===== src/rtl/ram_stream_reader.sv =====
// ram_stream_reader: fetches a run of halfwords from a shared RAM
// client port into a small first-word fall-through output FIFO.
module ram_stream_reader #(
  parameter int FIFO_DEPTH = 4
) (
  input  logic        clk,
  input  logic        rst,
  input  logic        cmd_start,
  input  logic [17:0] cmd_adr,
  input  logic [9:0]  cmd_len,
  output logic        busy,
  output logic        done,
  output logic [17:0] m_adr,
  output logic        m_req,
  input  logic        m_ack,
  output logic        m_write,
  output logic [1:0]  m_sel,
  input  logic [15:0] m_rdata,
  output logic [15:0] m_wdata,
  output logic        out_valid,
  input  logic        out_ready,
  output logic [15:0] out_data
);

  localparam int AW = $clog2(FIFO_DEPTH);
  localparam int CW = AW + 1;
  localparam logic [CW-1:0] FULL = CW'(FIFO_DEPTH);

  localparam logic [1:0] S_IDLE   = 2'd0;
  localparam logic [1:0] S_ISSUE  = 2'd1;
  localparam logic [1:0] S_FINISH = 2'd2;

  logic [1:0]    state;
  logic [9:0]    remaining;
  logic [15:0]   mem [FIFO_DEPTH];
  logic [AW-1:0] wr_ptr;
  logic [AW-1:0] rd_ptr;
  logic [CW-1:0] count;
  logic [CW-1:0] count_nxt;
  logic          push;
  logic          pop;

  // write side is a read-only client
  assign m_write = 1'b0;
  assign m_sel   = 2'b11;
  assign m_wdata = 16'h0000;

  // an ack only counts against an outstanding request, which
  // always owns a reserved slot, so push never overflows
  assign push      = m_req & m_ack;
  assign out_valid = (count != '0);
  assign pop       = out_valid & out_ready;
  assign out_data  = mem[rd_ptr];

  // occupancy after this cycle's push/pop
  always_comb begin
    count_nxt = count + CW'(push) - CW'(pop);
  end

  // command sequencing and RAM request handshake
  always_ff @(posedge clk) begin
    if (rst) begin
      state     <= S_IDLE;
      remaining <= '0;
      m_adr     <= '0;
      m_req     <= 1'b0;
      busy      <= 1'b0;
      done      <= 1'b0;
    end else begin
      done <= 1'b0;
      case (state)
        S_IDLE: begin
          if (cmd_start) begin
            m_adr     <= cmd_adr;
            remaining <= cmd_len;
            busy      <= 1'b1;
            if (cmd_len == 10'd0) begin
              state <= S_FINISH;
              done  <= 1'b1;
            end else begin
              state <= S_ISSUE;
            end
          end
        end
        S_ISSUE: begin
          if (m_req) begin
            if (m_ack) begin
              m_adr     <= m_adr + 18'd1;
              remaining <= remaining - 10'd1;
              if (remaining == 10'd1) begin
                m_req <= 1'b0;
                state <= S_FINISH;
                done  <= 1'b1;
              end else begin
                m_req <= (count_nxt < FULL);
              end
            end
          end else if (remaining != 10'd0 && count < FULL) begin
            m_req <= 1'b1;
          end
        end
        S_FINISH: begin
          busy  <= 1'b0;
          state <= S_IDLE;
        end
        default: begin
          state <= S_IDLE;
          m_req <= 1'b0;
          busy  <= 1'b0;
        end
      endcase
    end
  end

  // FIFO pointers and occupancy
  always_ff @(posedge clk) begin
    if (rst) begin
      wr_ptr <= '0;
      rd_ptr <= '0;
      count  <= '0;
    end else begin
      if (push) wr_ptr <= wr_ptr + AW'(1);
      if (pop)  rd_ptr <= rd_ptr + AW'(1);
      count <= count_nxt;
    end
  end

  // FIFO storage; contents need no reset
  always_ff @(posedge clk) begin
    if (push) mem[wr_ptr] <= m_rdata;
  end

endmodule


===== config.mk =====
export PLATFORM = asap7
export DESIGN_NAME = ram_stream_reader
export DESIGN_NICKNAME = d
export VERILOG_FILES = /design/src/rtl/ram_stream_reader.sv
export SDC_FILE = /design/constraint.sdc
export NUM_CORES = 1
export LEC_CHECK = 0
export BUFFER_PORTS_ARGS = -buffer_cell BUFx3_ASAP7_75t_R
export CORE_MARGIN = 2
export CORE_UTILIZATION = 47
export CORNER = BC
export CTS_CLUSTER_DIAMETER = 15
export DETAILED_ROUTE_END_ITERATION = 16
export PLACE_DENSITY = 0.69
export SETUP_SLACK_MARGIN = 15.0
export SLEW_MARGIN = 20
export SYNTH_ARGS = -nofsm -noshare
export SYNTH_HDL_FRONTEND = slang
export SYNTH_SLANG_ARGS = --single-unit

===== constraint.sdc =====
# times in ps, capacitances in fF
create_clock -name clk -period 220 [get_ports clk]
set_clock_uncertainty 10 [all_clocks]
set_input_delay 44 -clock clk [delete_from_list [all_inputs] [get_ports clk]]
set_output_delay 44 -clock clk [all_outputs]
set_load 1 [all_outputs]

# [Yosys cells after proc, flatten, opt, wreduce, memory -nomap -nowiden]
# Memory sizes are Yosys's and may differ from the RTL's. A register that Yosys moved wholly into a read port is not among the register bits.
# Index checks and enable logic that the tools add are counted.
[totals] n_memories=1 output_inout_bits=57 latch_bits=0 reg_bits=40 romBits=0 wordCells=69 input_bits=49 ram_bits=64
[memory_table] memory="mem" depth=4 width=16 read_ports=1 rd_clocked_by_memory_dff=1 wr=1 line_no="35" rtl="logic [15:0] mem [FIFO_DEPTH];"
[classes] add_sub_neg=6 n_eq_ne=7 mul=0 bitwise=3 div=0 muxes=31 n_reduce_logical=10 n_shift=0 magnitude_cmp=2
[ops] cell="18-bit 2-to-1 mux" n=3
[ops] cell="18-bit case mux with 2 select lines" n=1
[ops] cell="10-bit 2-to-1 mux" n=3
[ops] cell="10-bit case mux with 2 select lines" n=1
[ops] cell="18-bit by 1-bit adder with 18-bit output (second input constant)" n=1
[ops] cell="2-bit 2-to-1 mux" n=7
[ops] cell="1-bit 2-to-1 mux" n=12
[ops] cell="10-bit by 1-bit equality test with 1-bit output (second input constant)" n=1
[ops] cell="10-bit logical NOT" n=1
[ops] cell="10-bit nonzero test" n=1
[ops] cell="10-bit by 1-bit subtractor with 10-bit output (second input constant)" n=1
[ops] cell="2-bit inequality test (second input constant)" n=4
[ops] cell="4-bit AND reduction" n=2
[ops] cell="3-bit < comparator (second input constant)" n=2
[ops] cell="1-bit case mux with 2 select lines" n=3
[ops] cell="2-bit by 1-bit adder with 2-bit output (second input constant)" n=2
[ops] cell="2-bit case mux with 2 select lines" n=1
[ops] cell="3-bit by 1-bit adder with 3-bit output" n=1
[ops] cell="3-bit nonzero test" n=1
[ops] cell="3-bit by 1-bit subtractor with 3-bit output" n=1
[ops] cell="1-bit bitwise AND" n=2
[ops] cell="2-bit by 1-bit equality test with 1-bit output (second input constant)" n=1
[ops] cell="2-bit equality test (second input constant)" n=1
[ops] cell="2-bit logical NOT" n=1
[ops] cell="5 further kinds" n=5

# [Longest topological paths before layout]
# Gate-level depths: netlist of run 1.
[depth] depth_word=8 ltp_mapped=8 depth_no_buf=8

# [Worst setup path before layout of run 1]
# Ideal clock, no wire load.
[synth_path] path_kind="reg-to-reg" startpoint="register count[1]" endpoint="register count[2]" setup_time_ps=15.0 required_ps=195.0 period_less_slack_ps=230.9 arrival_time_ps=205.8 slack_ps=-10.9 stages_incl_launch_ff=9 n_path_buf=0 cell_sequence="DFFHQNx1 > NAND3x1 > AND2x2 > XNOR2x2 > NOR2x1 > FAx1 > XNOR2x2 > XNOR2x2 > AND2x2"
[synth_via] elab_chain_len=3 elab_cells_between_ends=4 cone_classes="2 x add/sub; 1 x bitwise; 1 x reduce/logical"
[synth_lines] item="start: declaration" line_no="38" rtl="logic [CW-1:0] count;"
[synth_lines] item="start signal: assignment" line_no="124" rtl="count <= count_nxt;"
[synth_lines] item="3-bit nonzero test" line_no="51" rtl="assign out_valid = (count != '0);"
[synth_lines] item="net out_valid" line_no="20" rtl="output logic out_valid,"
[synth_lines] item="1-bit bitwise AND" line_no="52" rtl="assign pop = out_valid & out_ready;"
[synth_lines] item="3-bit by 1-bit subtractor with 3-bit output" line_no="57" rtl="count_nxt = count + CW'(push) - CW'(pop);"
# The timed path passes the listed nets, and every way through them passes these cells.
# A chain may end at the register's enable or synchronous reset.

==> results, run 1 <==
- The cell area that synthesis handed to floorplanning was between 80 and 90 sq um.
- The area used by sequential logic in the layout is approximately 31 sq um.
- The vertical die dimension is approximately 17 microns.
- The number of nets in the layout is 844.
- The share of total power dissipated in the clock network is 19.3%.
- Dividing the detail-routed via count by the number of cells gives 6.77.
- After clock tree synthesis, the clock-pin slew on the worst setup and hold paths is roughly 26 ps.
- The initial standard-cell utilization of the core is 48.7%.
- Setup violations remaining at the end of the flow were counted as 16.
- The summed area of non-filler cells in the final layout is 97.6 sq um.
- The initialized floorplan defines 47 standard-cell rows.
- The cell taking the most area after synthesis is DFFHQNx1_ASAP7_75t_R.
- The final wirelength is 1.80 mm.
- The number of placed instances, taps included, is 837.
- The power share of the sequential group is around two fifths.
- The first-pass GRT wire length is 2.80 mm.
- The top cell types in the final layout, fill and taps aside, are BUFx3_ASAP7_75t_R (124), AO21x1_ASAP7_75t_R (110), DFFHQNx1_ASAP7_75t_R (104), NOR2x1_ASAP7_75t_R (73), INVx1_ASAP7_75t_R (66).
- The footprint of the multi-input gates is ~42 sq um.
- around 110 I/O pins were placed.
- The post-synthesis instance total is 658.
- The routed layout has 6047 vias.
- Global routing used under 10% of the available tracks.
- The post-route netlist has approximately 36% of its cells at a drive strength greater than 1.
- The clock drives 106 sinks.
- The reported max-cap violation count is 0.
- The number of hold violations in the final report came to 0.
- The number of buffers on the longest clock path is 2.
- The pre-antenna-repair detailed-routing pass consisted of 4 iterations.
- The maximum fanout along the worst path is 8.
- The total of buffers placed on input and output ports is 86.
- The analysis attributes to cell leakage a power of around 65 nW.
- The required time at the endpoint of the critical path is between 150 and 200 ps.
- Dividing the detail-routed wire length by the instance count gives 2.01 microns.
- Dividing the synthesized area by the synthesized cell count gives 0.122 sq um.
- The internal power is 1.86 mW.
- The antenna diode count is 0.
- The flow ran to the end, but the final reports show violations.
- The register-to-register setup slack is 3 ps.
- The tree is rooted in a BUFx4_ASAP7_75t_R.
- From left edge to right edge, the die measures around 17 microns.
- The number of buffers added by the clock tree synthesis step is 9.
- Detailed placement ended at an HPWL of 1.27 mm.
- Power spread over the standard cell area amounts to between 20000 and 30000 nW/um^2.
- Setup repair after global routing could not meet its margin everywhere.
- STA classifies the critical path endpoint as a primary output.
- Data on the critical path arrives at its endpoint at 195 ps.
- The core occupancy in the finished layout is 59.1%.
- The critical path startpoint category is a flop.
- The highest achievable clock rate is 4010 MHz.
- After detailed routing, the wire length on M2 is 648 microns.
- The type of the worst setup path is flop to primary output.
- After detailed routing, the M3 layer carries 872 microns of wire.
- Sequential elements use between 30% and 40% of the synthesized area.
- The number of different library cells used by synthesis comes to 44.
- In this run, synthesis produced a sequential element count of 106.
- By area the synthesized netlist is led by DFFHQNx1_ASAP7_75t_R (38%), AO21x1_ASAP7_75t_R (12%), NOR2x1_ASAP7_75t_R (8.2%).
- The final reports fail on setup timing.
- The relative max-transition margin is 70.7%.
- The minimum clock period after layout is approximately 250 ps.
- The clock reaches the later pin of the worst-skew pair after about 52 ps.
- The highest routing layer actually used is M7.
- From synthesis to final layout, the design area changed by 21.5%.
- The count of yosys warnings during synthesis is 1.
- In this run, the number of DRC markers left after iteration 0 of detailed routing was 153.
- The final weighted congestion in routability-driven placement is 0.596.
- The post-detailed-route count of antenna-violating nets is 0.
- The core area is 165 sq um.
- The period utilization is 113%.
- The final number of max-transition violations is 0.
- VDD sags by at most about 7.2 mV.
- The worst hold path begins at cmd_adr[5].
- The critical register-to-register path startpoint is count[0].
- The total die area is between 200 and 300 sq um.
- The maximum number of pins on one net before global-route repair is 34.
- The combinational share of power is 40.7%.
- The final-layout fill cell count is 930.
- The count of placed standard cells in the final layout, fillers left out is 893.
- After layout, the worst setup slack is -29.1 ps.
- The power spent charging and discharging nets is 0.822 mW.
- The M4 layer wire length in the routed design is roughly 180 microns.
- The TritonCTS clock tree is built.
- The worst hold-check path type is input port to flop.
- The area after detailed placement is 90.7 sq um.
- The number of remaining DRC errors is 0.
- For this run the aggregate overflow at the end of global routing stands at 0.
- The via count of the first global-routing pass is 5739.
- The H-tree depth is 3.
- Net switching is 30.6% of the power.
- The transition at the pin with the smallest max-transition slack is 93.8 ps.
- Leaving out fill and tap cells, the most frequent cell in the layout is BUFx3_ASAP7_75t_R.
- After synthesis, the largest area contributor takes up 38.5% of total cell area.
[what timing repair did]
| item | 4_1_cts | 5_1_grt |
|---|---|---|
| hold buffers | 22 | 0 |
| resized for setup | 18 | 14 |
| setup endpoints to repair | 23 | 45 |
| cloned | 4 | 6 |
| hold endpoints to repair | 70 | 0 |
| setup buffers | 5 | 3 |
| pin swaps | 4 | 5 |
[stage by stage]
| stage | TNS, ps | hold slack [ps] | power (mW) | setup slack, ps |
|---|---|---|---|---|
| after floorplan | -18.7 | 30.8 | 1.85 | -10.8 |
| after global placement | 0 | 33.6 | 2.14 | 4.89 |
| after detailed placement | 0 | 33.3 | 2.15 | 1.27 |
| after CTS | -457 | 4.10 | 2.69 | -29.7 |
| after global routing | -574 | 2.58 | 2.77 | -37.2 |
| final | -439 | 6.11 | 2.69 | -29.1 |
[worst max-delay path, cell delays in order (launching register included)]
cell	delay [ps]
DFFHQNx2_ASAP7_75t_R	44
BUFx6f_ASAP7_75t_R	19
BUFx4_ASAP7_75t_R	26
NOR2x1_ASAP7_75t_R	8
AO21x1_ASAP7_75t_R	16
AO21x1_ASAP7_75t_R	16
BUFx3_ASAP7_75t_R	14
[routing by layer]
layer | up-vias | track usage [%]
M7 | - | 0.159
M6 | 2 | 0.0215
M5 | 2 | 2.36
M4 | 80 | 3.16
M3 | 355 | 15.0
M2 | 3157 | 15.0
M1 | 2451 | -
[layout make-up]
type	count	share of cell area [%]
inverters	70	3.29
tie cells	19	0.851
repair buffers	167	15.9
flip-flops and latches	106	31.7
clock buffers	13	2.03
multi-input cells	421	42.8
clock inverters	3	0.597
well taps	94	2.81
[power groups by stage]
stage / Sequential (mW) / Clock [mW] / Combinational, mW
2_1_floorplan: 1.10 / 0 / 0.746
6_report: 1.07 / 0.518 / 1.09
3_3_place_gp: 1.10 / 0 / 1.03
5_1_grt: 1.08 / 0.541 / 1.15
3_5_place_dp: 1.10 / 0 / 1.04
4_1_cts: 1.07 / 0.523 / 1.09
[logic make-up (layout without fill, tap and decap cells)]
group	count (synthesis)	after routing	share of synthesized area, %
buffers and inverters	130	253	9.87
xor gates and xnor gates	7	7	1.40
AOI/OAI and AO/OA	208	208	26.9
adders and majority gates	1	1	0.254
and+or+nand+nor	204	205	23.0
other	2	19	0.109
DFF	106	106	38.5
[cells in the mapped netlist]
cell type	number
OAI22x1_ASAP7_75t_R	2
AOI221x1_ASAP7_75t_R	4
FAx1_ASAP7_75t_R	1
BUFx2_ASAP7_75t_R	54
OR5x1_ASAP7_75t_R	2
NAND3x1_ASAP7_75t_R	2
XNOR2x2_ASAP7_75t_R	5
INVx1_ASAP7_75t_R	68
BUFx3_ASAP7_75t_R	2
XOR2x2_ASAP7_75t_R	2
OA211x2_ASAP7_75t_R	25
INVx8_ASAP7_75t_R	1
OR3x2_ASAP7_75t_R	1
AND4x1_ASAP7_75t_R	3
OA22x2_ASAP7_75t_R	1
NAND2x1_ASAP7_75t_R	50
AOI21x1_ASAP7_75t_R	10
AO22x1_ASAP7_75t_R	4
TIELOx1_ASAP7_75t_R	1
OR5x2_ASAP7_75t_R	1
AO32x1_ASAP7_75t_R	5
OR2x2_ASAP7_75t_R	6
OR2x4_ASAP7_75t_R	1
AO221x1_ASAP7_75t_R	2
OA21x2_ASAP7_75t_R	29
INVx2_ASAP7_75t_R	1
AO21x1_ASAP7_75t_R	110
AND2x2_ASAP7_75t_R	16
AND3x1_ASAP7_75t_R	17
OR4x1_ASAP7_75t_R	9
AND5x1_ASAP7_75t_R	3
AO33x2_ASAP7_75t_R	1
AOI211x1_ASAP7_75t_R	5
BUFx8_ASAP7_75t_R	2
OR3x4_ASAP7_75t_R	1
AND3x2_ASAP7_75t_R	1
BUFx6f_ASAP7_75t_R	2
OAI21x1_ASAP7_75t_R	9
TIEHIx1_ASAP7_75t_R	1
DFFHQNx1_ASAP7_75t_R	106
OR3x1_ASAP7_75t_R	14
OR4x2_ASAP7_75t_R	2
OA31x2_ASAP7_75t_R	1
NOR2x1_ASAP7_75t_R	75
[flip-flops by register name, summed over array words and instances (netlist names), named ones only]
signal,flops
wr_ptr,2
done,1
remaining,10
count,3
mem,64
rd_ptr,2
m_adr,18
busy,1
m_req,1
state,2
[worst paths after layout]
| check | endpoint | cells after the start |
|---|---|---|
| setup / recovery | out_data[15] | 6 |
| hold / removal | m_adr[5] | 3 |
| setup reg to reg | m_req | 8 |
| hold reg to reg | m_adr[14] | 1 |
(Power assumes the default switching activity.)
==> run 2, diff against run 1 <==
--- a/config.mk
+++ b/config.mk
@@ -7,11 +7,11 @@
 export LEC_CHECK = 0
 export BUFFER_PORTS_ARGS = -buffer_cell BUFx3_ASAP7_75t_R
 export CORE_MARGIN = 2
-export CORE_UTILIZATION = 47
+export CORE_UTILIZATION = 52
 export CORNER = BC
 export CTS_CLUSTER_DIAMETER = 15
 export DETAILED_ROUTE_END_ITERATION = 16
-export PLACE_DENSITY = 0.69
+export PLACE_DENSITY = 0.75
 export SETUP_SLACK_MARGIN = 15.0
 export SLEW_MARGIN = 20
 export SYNTH_ARGS = -nofsm -noshare
==> results, run 2 (same netlist as run 1, synthesis figures left out) <==
- The setup slack after placement came to 1.71 ps (+0.437 ps).
- The number of buffers on the longest clock path came to 2 (unchanged).
- The flip-flop count of the largest register after layout came to 64 (unchanged).
- The peak ir drop on the vdd network was 7.34 mV (+2.1%).
- The maximum number of pins on one net before global-route repair came to 34 (unchanged).
- The total of buffers placed on input and output ports was 86 (unchanged).
- The total setup violations reported at the end of the flow came to 16 (unchanged).
- The power spent charging and discharging nets was 0.790 mW (-3.9%).
- The vertical die dimension is 16.4 microns (-3.8%).
- The vias per cell is 6.90 (+1.9%).
- The width of the die is 16.4 microns (-3.8%).
- The core area came to 150 sq um (-9.0%).
- The critical-path cell with the highest stage delay is DFFHQNx2_ASAP7_75t_R.
- The checks that failed: setup timing.
- The arrival time of data at the critical path endpoint is 194 ps (about the same).
- The final wirelength is 1.77 mm (-1.2%).
- The post-detailed-route count of antenna-violating nets is 0 (unchanged).
- The root buffer cell chosen for the clock tree is BUFx4_ASAP7_75t_R.
- The most common library cell in the layout ignoring fill and taps is BUFx3_ASAP7_75t_R.
- The internal power came to 1.85 mW (-0.97%).
- The reported max-cap violation count is 0 (unchanged).
- The run finished, with violations left.
- The period utilization is 113% (-0.40 points).
- The via count of the first global-routing pass is 5673 (-1.2%).
- The remaining global-route overflow was 0 (unchanged).
- The latest clock arrival within the worst-skew pair is 50 ps (about the same).
- The required time at the endpoint of the critical path is 166 ps (about the same).
- The half-perimeter wire length of the detailed placement result came to 1.24 mm (-2.0%).
- In the final layout, the registers with the most flip-flops are mem (64), m_adr (18), remaining (10).
- The setup slack of the critical path after layout is -28.2 ps (+0.870 ps).
- The maximum fanout along the worst path is 20 (+12).
- The final weighted congestion in routability-driven placement was 0.566 (-5.0%).
- The first-pass GRT wire length is 2.76 mm (-1.3%).
- The final worst hold slack came to 1.84 ps (-4.27 ps).
- The register name with the most flops is mem.
- The initial standard-cell utilization of the core is 53.5% (+4.8 points).
- STA classifies the critical path startpoint as a flop.
- The highest cell delay on the worst timing path is 48 ps (+4 ps).
- The clock-pin slew of the registers on the worst-case setup and hold paths came to 22 ps (-4 ps).
- Setup repair after global routing could not meet its margin everywhere.
- The antenna diode count is 0 (unchanged).
- The highest achievable clock rate is 4030 MHz (+0.35%).
- The minimum clock period after layout came to 248 ps (-0.870 ps).
- The register-to-register setup slack came to 5 ps (+2 ps).
- The number of remaining DRC errors is 0 (unchanged).
- The top cell types in the final layout, fill and taps aside, are BUFx3_ASAP7_75t_R (124), AO21x1_ASAP7_75t_R (110), DFFHQNx1_ASAP7_75t_R (104), NOR2x1_ASAP7_75t_R (73), INVx1_ASAP7_75t_R (66).
- The combinational share of power is 40.8% (about the same).
- The final number of max-transition violations was 0 (unchanged).
- The total die area was 270 sq um (-7.4%).
- The number of buffers added by the clock tree synthesis step is 9 (unchanged).
- The critical path is of the flop to primary output type.
- The transition at the pin with the smallest max-transition slack was 93.1 ps (-0.645 ps).
- The layout cell share with drive strength beyond 1 is 35.4% (-0.44 points).
- The worst setup path is captured at a primary output.
- The critical path goes through BUFx6f -> BUFx12f -> OA211x2 -> AO21x1 -> BUFx3.
- The H-tree depth is 3 (unchanged).
- The number of DRC violations after detailed-routing iteration 0 is 190 (+24%).
- The site row count was 45 (-4.3%).
- The total power divided by cell area is 27300 nW/um^2 (-0.97%).
- The net switching share of the total power is 30.0% (-0.64 points).
- The routed length per placed instance is 2.01 microns (about the same).
- The proportion of power drawn by the clock network is 18.3% (-1.0 points).
- The number of ports placed on the die boundary was 106 (unchanged).
- The first-pass detailed-route iteration total is 4 (unchanged).
- The number of hold violations in the final report is 0 (unchanged).
- The vias after detailed routing is 6087 (+0.66%).
- The relative max-transition margin is 70.9% (+0.20 points).
- The global router's overall resource usage is 7.78% (+0.45 points).
- The power share of the sequential group was 40.8% (+0.8 points).
- The total number of clock tree sinks is 106 (unchanged).
- The worst hold-check path type is input port to flop.
- The core occupancy in the finished layout was 64.4% (+5.3 points).
- The number of nets in the layout is 838 (-0.71%).
- The reported leakage power is 63.8 nW (-1.2%).
- The area added between synthesis and finish is 20.4%.
- TritonCTS built the clock tree.
run 2: path summary, 6_finish.rpt:
kind,from,endpoint,cells after the start
max reg2reg,count[2],m_req,8
min,cmd_len[8],remaining[8],3
max,flop,out_data[7],5
min reg2reg,m_adr[14],m_adr[14],1
run 2: metrics by stage:
stage / area (sq um) / TNS [ps] / total power [mW] / instances
finish: 96.7 / -387 / 2.64 / 882
CTS: 95.5 / -400 / 2.64 / 871
global route: 96.7 / -508 / 2.72 / 882
floorplan: 81.2 / -18.7 / 1.85 / 675
detailed placement: 90.6 / 0 / 2.15 / 830
global placement: 90.6 / 0 / 2.14 / 830
run 2: critical path, delay by kind of cell (launching register included):
family	cells	cell delay [ps]
buf+inv	3	49
compound gates	2	42
flops	1	48
run 2: power by group through the flow:
| stage | Sequential (mW) | Combinational, mW | Clock [mW] |
|---|---|---|---|
| 5_1_grt | 1.09 | 1.13 | 0.507 |
| 4_1_cts | 1.08 | 1.08 | 0.487 |
| 3_5_place_dp | 1.11 | 1.04 | 0 |
| 6_report | 1.08 | 1.08 | 0.483 |
| 2_1_floorplan | 1.10 | 0.746 | 0 |
| 3_3_place_gp | 1.10 | 1.03 | 0 |
run 2: layer usage:
layer / global-route usage [%] / up-vias / routed length, microns
M1: - / 2436 / -
M7: 0 / - / 0
M6: 0 / 0 / 0
M2: 16.3 / 3193 / 611
M3: 16.2 / 379 / 886
M5: 2.63 / 0 / 72
M4: 2.56 / 79 / 203
run 2: cell type report:
class | count | area [sq um]
fill | 818 | 53.5
tie | 19 | 0.831
clock buffer | 14 | 2.01
timing repair buffer | 162 | 15.1
multi-input combinational | 420 | 41.7
clock inverter | 1 | 0.321
inverter | 70 | 3.21
tap | 90 | 2.62
sequential | 106 | 30.9
run 2: repair_timing:
action,CTS,global route
endpoints found under the setup margin,22,48
endpoints found under the hold margin,68,0
setup buffers,3,7
resized for setup,12,9
pin swaps,3,10
gates cloned,3,4
hold buffers,20,0
==> run 3, diff against run 2 <==
--- a/config.mk
+++ b/config.mk
@@ -7,11 +7,11 @@
 export LEC_CHECK = 0
 export BUFFER_PORTS_ARGS = -buffer_cell BUFx3_ASAP7_75t_R
 export CORE_MARGIN = 2
-export CORE_UTILIZATION = 52
+export CORE_UTILIZATION = 35
 export CORNER = BC
 export CTS_CLUSTER_DIAMETER = 15
 export DETAILED_ROUTE_END_ITERATION = 16
-export PLACE_DENSITY = 0.75
+export PLACE_DENSITY = 0.54
 export SETUP_SLACK_MARGIN = 15.0
 export SLEW_MARGIN = 20
 export SYNTH_ARGS = -nofsm -noshare
==> results, run 3 (same netlist as run 1, synthesis figures left out) <==
- The clock-pin slew of the registers on the worst-case setup and hold paths is 29 ps (+7 ps).
- The critical path startpoint category is a flop.
- The relative max-transition margin was 80.8% (+10 points).
- The flip-flop count of the largest register after layout is 64 (unchanged).
- The area used by sequential logic in the layout is 30.9 sq um (unchanged).
- M2 is the most crowded layer.
- The vias after detailed routing is 6054 (-0.54%).
- The minimum clock period after layout is 252 ps (+3.61 ps).
- The maximum number of pins on one net before global-route repair came to 34 (unchanged).
- In the final layout, the registers with the most flip-flops are mem (64), m_adr (18), remaining (10).
- The M4 capacity usage during global routing is 1.89% (-0.67 points).
- The half-perimeter wire length of the detailed placement result is 1.33 mm (+7.0%).
- The final weighted congestion in routability-driven placement is 0.583 (+3.1%).
- The routing usage on M2 is 13.3% (-3.0 points).
- The initial standard-cell utilization of the core was 35.9% (-18 points).
- The latest clock arrival within the worst-skew pair is 53 ps (+3 ps).
- The run finished, with violations left.
- The number of buffers on the longest clock path is 2 (unchanged).
- The antenna diode count was 0 (unchanged).
- The final-layout fill cell count came to 1119 (+37%).
- The reported max-cap violation count is 0 (unchanged).
- From synthesis to final layout, the design area changed by 23.1%.
- The via count of the first global-routing pass is 5868 (+3.4%).
- The launch instance of the worst min-delay path is cmd_len[0].
- The transition at the pin with the smallest max-transition slack came to 61.3 ps (-31.9 ps).
- The global router's overall resource usage came to 6.12% (-1.7 points).
- The core area came to 224 sq um (+49%).
- The arrival time of data at the critical path endpoint is 198 ps (+4 ps).
- The total power divided by cell area was 27700 nW/um^2 (+1.7%).
- The footprint of the multi-input gates is 41.7 sq um (+0.18%).
- The vias per cell is 6.65 (-3.6%).
- The number of nets in the layout is 845 (+0.84%).
- The vertical die dimension is 19.2 microns (+17%).
- The period utilization is 114% (+1.6 points).
- The routed length per placed instance is 2.11 microns (+4.7%).
- The reported leakage power is 65.2 nW (+2.2%).
- The highest cell delay on the worst timing path is 45 ps (-3 ps).
- TritonCTS built the clock tree.
- On the critical path, the stage with the largest delay is an instance of DFFHQNx2_ASAP7_75t_R.
- The library cell used most frequently in the layout, excluding fill and tap cells, is BUFx3_ASAP7_75t_R.
- The required time at the endpoint of the critical path is 166 ps (about the same).
- The layout cell share with drive strength beyond 1 is 36.0% (+0.65 points).
- The top cell types in the final layout, fill and taps aside, are BUFx3_ASAP7_75t_R (127), AO21x1_ASAP7_75t_R (110), DFFHQNx1_ASAP7_75t_R (104), NOR2x1_ASAP7_75t_R (74), INVx1_ASAP7_75t_R (65).
- The signal on the critical path passes through BUFx6f -> BUFx12f -> NAND2x1 -> OA211x2 -> AO21x1 -> BUFx3.
- The total number of clock tree sinks was 106 (unchanged).
- Setup repair after global routing could not meet its margin everywhere.
- The number of remaining DRC errors is 0 (unchanged).
- The number of buffers added by the clock tree synthesis step is 9 (unchanged).
- The final wirelength is 1.92 mm (+8.1%).
- The post-detailed-route count of antenna-violating nets came to 0 (unchanged).
- The width of the die is 19.2 microns (+17%).
- The summed area of non-filler cells in the final layout is 99.0 sq um (+2.3%).
- The peak ir drop on the vdd network is 7.89 mV (+7.5%).
- The number of hold violations in the final report is 0 (unchanged).
- The number of DRC violations after detailed-routing iteration 0 came to 162 (-15%).
- STA classifies the critical path endpoint as a primary output.
- The critical path buffer and inverter count was 3 (unchanged).
- The type of the worst setup path is flop to primary output.
- The total die area was 367 sq um (+36%).
- The highest achievable clock rate is 3970 MHz (-1.4%).
- mem holds more flip-flops than any other register.
- The first-pass detailed-route iteration total is 3 (-1).
- The checks that failed: setup timing.
- The total power consumption of the routed design is 2.74 mW (+4.1%).
- The core occupancy in the finished layout is 44.2% (-20 points).
- The critical register-to-register path startpoint is count[2].
- The remaining global-route overflow was 0 (unchanged).
- The routing usage on M3 is 12.4% (-3.8 points).
- The total of buffers placed on input and output ports is 86 (unchanged).
- The path class of the tightest hold or removal check is input port to flop.
- The setup slack of the critical path after layout is -31.8 ps (-3.61 ps).
- The maximum fanout along the worst path was 8 (-60%).
- The area after detailed placement came to 91.6 sq um (+1.1%).
- Among cell families on the critical path, the largest total delay comes from buffers and inverters.
- The final number of max-transition violations came to 0 (unchanged).
- The total setup violations reported at the end of the flow came to 16 (unchanged).
- Clock tree synthesis selected as its root buffer the cell BUFx4_ASAP7_75t_R.
- The number of ports placed on the die boundary is 106 (unchanged).
- The H-tree depth is 3 (unchanged).
- The first-pass GRT wire length was 2.96 mm (+7.1%).
- The site row count is 55 (+22%).
## run 3: cell count changes in the layout (fill, tap and decap cells not counted), sizes merged
| cell | change |
|---|---|
| INV | +1 |
| BUF | +4 |
| OR3 | +1 |
| CKINVDC | +2 |
## run 3: worst paths after layout
path	end	cells after the start	slack, ps
worst max-delay path	out_data[7]	6	-32
worst min register to register	m_adr[14]	1	35
worst max register to register	m_req	8	8
worst min-delay path	remaining[0]	3	4
## run 3: worst register-to-register path, stage delays in order, from the launching register on
cell	delay, ps
DFFHQNx1_ASAP7_75t_R	44
NAND3x1_ASAP7_75t_R	18
AND2x2_ASAP7_75t_R	18
XNOR2x2_ASAP7_75t_R	27
NOR2x1_ASAP7_75t_R	11
FAx1_ASAP7_75t_R	15
XNOR2x2_ASAP7_75t_R	24
XNOR2x2_ASAP7_75t_R	26
AOI221x1_ASAP7_75t_R	12
## run 3: what timing repair did
item / in CTS / in global routing
endpoints found under the setup margin: 26 / 45
hold endpoints to repair: 70 / 0
setup buffers: 4 / 3
pin swaps: 4 / 4
gates cloned: 6 / 3
gates resized for setup: 15 / 14
hold buffers: 22 / 0
## run 3: layout make-up
class	count	area share, %
sequential	106	31.3
clock inverter	4	1.10
inverter	70	3.26
timing repair buffer	168	15.9
multi-input combinational	421	42.2
tap	110	3.24
tie	19	0.840
clock buffer	12	2.25
## run 3: through the flow
step / hold WS (ps) / worst slack, ps / instances / TNS, ps
detailed placement: 33.5 / 2.87 / 856 / 0
finish: 4.09 / -31.8 / 910 / -474
CTS: 2.39 / -30.8 / 904 / -473
global placement: 32.8 / 4.98 / 856 / 0
global route: 1.60 / -38.2 / 910 / -589
floorplan: 30.8 / -10.8 / 675 / -18.7
## run 3: layer usage
layer	part of all wire, %	routed length [microns]
M7	0	0
M6	0	0
M5	4.0	77
M4	7.2	138
M3	49	934
M2	40	766
## run 3: power breakdown
| part | internal, mW | switching (mW) | total [mW] |
|---|---|---|---|
| Clock | 0.299 | 0.282 | 0.581 |
| Sequential | 0.966 | 0.109 | 1.07 |
| Combinational | 0.646 | 0.442 | 1.09 |
| Total | 1.91 | 0.834 | 2.74 |
